$ cat config.mk
export PLATFORM = ihp-sg13g2
export DESIGN_NAME = rx_regfile
export DESIGN_NICKNAME = d
export VERILOG_FILES = /design/src/rtl/rx_regfile.sv
export SDC_FILE = /design/constraint.sdc
export NUM_CORES = 2
export LEC_CHECK = 0
export BUFFER_PORTS_ARGS = -buffer_cell sg13g2_buf_1
export CAP_MARGIN = 20
export CORE_ASPECT_RATIO = 0.9
export CORE_MARGIN = 22
export CORE_UTILIZATION = 55
export DETAILED_ROUTE_END_ITERATION = 16
export PLACE_DENSITY = 0.79
export SLEW_MARGIN = 20
export SYNTH_ARGS = -nofsm -noshare
export SYNTH_HDL_FRONTEND = slang
export SYNTH_SLANG_ARGS = --single-unit
$ cat constraint.sdc
create_clock -name clk12 -period 4.8 [get_ports clk12]
set_clock_uncertainty 0.2 [all_clocks]
set_input_delay 0.96 -clock clk12 [delete_from_list [all_inputs] [get_ports clk12]]
set_output_delay 0.96 -clock clk12 [all_outputs]
set_load 0.005 [all_outputs]
$ cat src/rtl/rx_regfile.sv
// UART receiver that assembles NUM_BYTES-byte frames into a 32 x 32-bit register file.
// reg_file/regfile_rcv update one cycle after the final stop sample; no backpressure, rx is never stalled.
module rx_regfile #(
  parameter int CLKS_PER_BIT = 104,
  parameter int NUM_BYTES    = 128,
  parameter int TIMEOUT_CLKS = 2080
) (
  input  logic                   clk12,
  input  logic                   rst,
  input  logic                   rx,
  output logic [8*NUM_BYTES-1:0] reg_file,
  output logic                   regfile_rcv,
  output logic                   busy,
  output logic                   frame_err
);

  localparam int IW = (NUM_BYTES > 1) ? $clog2(NUM_BYTES) : 1;
  localparam int CW = (CLKS_PER_BIT > 1) ? $clog2(CLKS_PER_BIT) : 1;
  localparam int TW = (TIMEOUT_CLKS > 1) ? $clog2(TIMEOUT_CLKS) : 1;
  localparam logic [CW-1:0] HALF_M1  = CW'(CLKS_PER_BIT / 2 - 1);
  localparam logic [CW-1:0] BIT_M1   = CW'(CLKS_PER_BIT - 1);
  localparam logic [TW-1:0] TO_M1    = TW'(TIMEOUT_CLKS - 1);
  localparam logic [IW-1:0] LAST_IDX = IW'(NUM_BYTES - 1);

  typedef enum logic [1:0] {IDLE, START, DATA, STOP} state_t;
  state_t state, state_nxt;

  logic                   rx_s1, rx_s2, rx_prev;
  logic                   start_edge;
  logic [CW-1:0]          clk_cnt;
  logic [2:0]             bit_idx;
  logic [7:0]             shift_dat;
  logic [IW-1:0]          byte_idx;
  logic [TW-1:0]          idle_cnt;
  logic                   brk_wait;
  logic                   done_pend;
  logic [8*NUM_BYTES-1:0] shadow;
  logic                   half_tick, bit_tick;
  logic                   accept, stop_bad, idle_run, timeout;

  assign start_edge = rx_prev & ~rx_s2;
  assign half_tick  = (clk_cnt == HALF_M1);
  assign bit_tick   = (clk_cnt == BIT_M1);
  assign accept     = (state == STOP) && !brk_wait && bit_tick && rx_s2;
  assign stop_bad   = (state == STOP) && !brk_wait && bit_tick && !rx_s2;
  assign idle_run   = (state == IDLE) && (byte_idx != '0) && !done_pend;
  assign timeout    = idle_run && (idle_cnt == TO_M1);

  always_ff @(posedge clk12) begin
    if (rst) begin
      rx_s1   <= 1'b1;
      rx_s2   <= 1'b1;
      rx_prev <= 1'b0;
    end else begin
      rx_s1   <= rx;
      rx_s2   <= rx_s1;
      rx_prev <= rx_s2;
    end
  end

  always_ff @(posedge clk12) begin
    if (rst) state <= IDLE;
    else     state <= state_nxt;
  end

  always_comb begin
    state_nxt = state;
    case (state)
      IDLE:  if (start_edge) state_nxt = START;
      START: if (half_tick) state_nxt = rx_s2 ? IDLE : DATA;
      DATA:  if (bit_tick && bit_idx == 3'd7) state_nxt = STOP;
      // After a bad stop bit, hold here until the line has recovered high.
      STOP: begin
        if (brk_wait) begin
          if (rx_s2) state_nxt = IDLE;
        end else if (bit_tick && rx_s2) begin
          state_nxt = IDLE;
        end
      end
      default: state_nxt = IDLE;
    endcase
  end

  always_comb begin
    busy = (byte_idx != '0) || (state != IDLE);
  end

  always_ff @(posedge clk12) begin
    if (rst) begin
      clk_cnt     <= '0;
      bit_idx     <= '0;
      shift_dat   <= '0;
      byte_idx    <= '0;
      idle_cnt    <= '0;
      brk_wait    <= 1'b0;
      done_pend   <= 1'b0;
      reg_file    <= '0;
      regfile_rcv <= 1'b0;
      frame_err   <= 1'b0;
    end else begin
      regfile_rcv <= done_pend;
      done_pend   <= accept && (byte_idx == LAST_IDX);
      frame_err   <= stop_bad || timeout;

      if (done_pend) reg_file <= shadow;

      if (state == IDLE || (state == START && half_tick) || bit_tick) clk_cnt <= '0;
      else                                                               clk_cnt <= clk_cnt + 1'b1;

      if (state == DATA && bit_tick) begin
        shift_dat <= {rx_s2, shift_dat[7:1]};
        bit_idx   <= bit_idx + 1'b1;
      end

      // The last byte keeps its index for one cycle so the copy sees it in shadow.
      if (done_pend || stop_bad || timeout) byte_idx <= '0;
      else if (accept && byte_idx != LAST_IDX) byte_idx <= byte_idx + 1'b1;

      if (stop_bad) brk_wait <= 1'b1;
      else if (state == STOP && brk_wait && rx_s2) brk_wait <= 1'b0;

      if (!idle_run || timeout || start_edge) idle_cnt <= '0;
      else                                    idle_cnt <= idle_cnt + 1'b1;
    end
  end

  always_ff @(posedge clk12) begin
    if (!rst && accept) shadow[{byte_idx, 3'b000} +: 8] <= shift_dat;
  end

endmodule

==> flow_summary_export.csv <==
group,metric,value,unit
clock_tree,path_clk_slew,0.03,ns
job,maxCapViolCount,0,
sta,fmaxAchievable,277,MHz
hold_path,worstHoldStart,"shadow[593]",
power_and_ir_drop,p_per_area,204,mW/mm^2
setup_path,slowest_delay,1.05,ns
placed_design,postPlaceCellArea,0.181,sq mm
logic_synthesis,postSynthCellCount,8446,
clock_tree,h-tree-depth,6,
drt,vias,71566,
global_route,grt.overflow.total,0,
setup_path,worst-r2r-cell-count,6,
cells_and_area,fin_util,67.2,%
hold_path,hold_path_class,"reg2reg",
hold_path,holdPathEnd,"shadow[593]",
logic_synthesis,synth-seq-cells,2094,
cells_and_area,fillers,13291,
setup_path,r2r-start,"byte_idx[6]",
hold_path,whs_path_depth,2,
clock_tree,clk_latency,0.46,ns
drt,drc,0,
logic_synthesis,synthTopCellsByArea,"dfrbpq_1, nand2_1, nand2b_1",
floorplanning,core,0.294,sq mm
cells_and_area,drive_gt1_share,3.42,%
drt,wl,441,mm
setup_path,required,4.88,ns
placed_design,routabilityCongestion,0.593,
global_route,antenna_found_initial,0,
setup_path,critPathKind,"in2reg",
sta,whs,0.0799,ns
setup_path,path_buf_inv,1,
power_and_ir_drop,peakVddDrop,11.9,mV
logic_synthesis,synth_cell_types,36,
clock_tree,cts_tree,"done",
floorplanning,die_area,0.345,sq mm
sta,post-route-period-util,75.1,%
sta,hold_violations,0,
setup_path,slowest_stage,"nor4_1",
setup_path,timing.rr.end,"shadow[527]",
floorplanning,start_util,55.2,%
global_route,grt_first_pass_wirelength,610,mm
logic_synthesis,synth_top_area_cell,"dfrbpq_1",
sta,finalSetupViolCount,0,
setup_path,crit_arrival,3.69,ns
clock_tree,clock_path_buffers,4,
cells_and_area,final_cell_mix,"dfrbpq_1, tiehi, buf_1",
clock_tree,postCtsSetupRepairBufs,0,
setup_path,crit_chain,"buf_1 -> nand2b_2 -> or4_1 -> nor4_1 -> nand2_1 -> o21ai_1",
sta,worstMarginPinSlew,1.32,ns
clock_tree,clkSinkCount,2094,
clock_tree,cts_root_buf,"buf_16",
sta,slew_headroom,47.2,%
global_route,grt_max_degree,17,
logic_synthesis,avgSynthCellArea,19.2,sq um
drt,first_iter_violations,5385,
logic_synthesis,seq_area_frac_synth,63.2,%
clock_tree,cts_resized,0,
logic_synthesis,yosysTopAreaCellShare,63.2,%
placed_design,io_buffers,1029,
cells_and_area,nets,11863,
clock_tree,hold_buffers,0,
sta,drv_fanout,1,
global_route,grt_util_all_layers,15.8,%
cells_and_area,stdcell_area,0.198,sq mm
power_and_ir_drop,finalPower,40.4,mW
clock_tree,numCtsBuffers,343,
logic_synthesis,netlist_area,0.162,sq mm
setup_path,reg2reg_slack,1.22,ns
setup_path,path_max_fanout,8,
floorplanning,rows,136,
run_status,status,"finished with violations",
setup_path,worst-path-stages,6,
setup_path,end_kind,"flop",
floorplanning,nWellTaps,0,
sta,rsz0062_at_grt,"false",
drt,final_antenna_net_count,0,
sta,min_period,3.61,ns
drt,drt-wirelength-per-cell,37.1,um
sta,slew_violations,0,
placed_design,dpl.hpwl,350,mm
setup_path,cp-start-kind,"primary input",
sta,setup_tns,0,ns
drt,vias_per_cell,6.03,
floorplanning,die_x,617,um
setup_path,crit_family,"simple AND/OR/NAND/NOR gates",
run_status,violations,"max-fanout violations",
floorplanning,io_pins,1030,
logic_synthesis,synth_flop_cell,"dfrbpq_1",
power_and_ir_drop,p_leak,7250,nW
cells_and_area,area_growth,21.8,%
drt,firstDrtPassIters,5,
global_route,first_global_vias,69861,
logic_synthesis,yosys_warnings,1,
floorplanning,die_h,559,um
[worst max-delay path by stage]
stage / startpoint / endpoint
after CTS: rst / shadow[527]
final: rst / shadow[527]
after floorplan: rst / shadow[720]
after global placement: rst / shadow[836]
after global routing: byte_idx[6] / shadow[527]
after detailed placement: rst / shadow[687]
[tightest hold or removal path: cells and delay by family, from the launching register on]
kind	cells	cell delay, ns
AOI/OAI and AO/OA	1	0.04
DFF	1	0.17
and+or+nand+nor	1	0.04
[power by group]
part / internal [mW] / switching (mW)
sequential: 23.6 / 0.00102
clock: 10.9 / 5.46
combinational: 0.0227 / 0.299
total: 34.6 / 5.76
[synthesized netlist by cell type (80+ instances only)]
| library cell | n |
|---|---|
| nand4_1 | 103 |
| nand2b_1 | 1045 |
| buf_1 | 447 |
| buf_4 | 155 |
| a21oi_1 | 1040 |
| buf_2 | 193 |
| nor2_1 | 80 |
| nand3_1 | 92 |
| mux2_1 | 329 |
| dfrbpq_1 | 2094 |
| nand2_1 | 1690 |
| o21ai_1 | 852 |
[sequential cells by signal, summed over array words and instances (netlist names)]
| register | cells |
|---|---|
| reg_file | 1024 |
| shadow | 1024 |
| idle_cnt | 12 |
| shift_dat | 8 |
| byte_idx | 7 |
| clk_cnt | 7 |
| bit_idx | 3 |
| state | 2 |
| brk_wait | 1 |
| done_pend | 1 |
| frame_err | 1 |
| regfile_rcv | 1 |
| rx_prev | 1 |
| rx_s1 | 1 |
| rx_s2 | 1 |
[routing by layer]
layer	global-route usage, %	routed length [um]	vias up
Metal5	0.373	4500	-
Metal4	1.56	30800	278
Metal3	26.2	200000	3184
Metal2	36.1	205000	33766
Metal1	-	-	34338
[cell families after synthesis]
logic type,Yosys count,synth area share (%)
DFF,2094,63.2
buffers and inverters,908,6.06
xor gates and xnor gates,22,0.197
other,1,0.00447
AOI/OAI and AO/OA,1909,10.7
muxes,329,3.68
and+or+nand+nor,3183,16.2
[cell type report]
cell class / count / area [sq um] / area share [%]
clock buffers: 361 / 16400 / 8.28
clock inverters: 1 / 7.26 / 0.00367
inverters: 21 / 114 / 0.0578
diodes: 1 / 5.44 / 0.00275
flip-flops and latches: 2094 / 103000 / 51.9
tie cells: 2094 / 15200 / 7.69
repair buffers: 1863 / 13500 / 6.84
multi-input cells: 5443 / 49900 / 25.2
[through the flow]
| step | instances | setup slack [ns] |
|---|---|---|
| floorplan | 10539 | 2.45 |
| global placement | 11515 | 0.919 |
| detailed placement | 11515 | 0.801 |
| CTS | 11877 | 1.33 |
| global route | 11877 | 1.24 |
| finish | 11878 | 1.19 |
No activity file was read; power rests on OpenSTA's default activity.
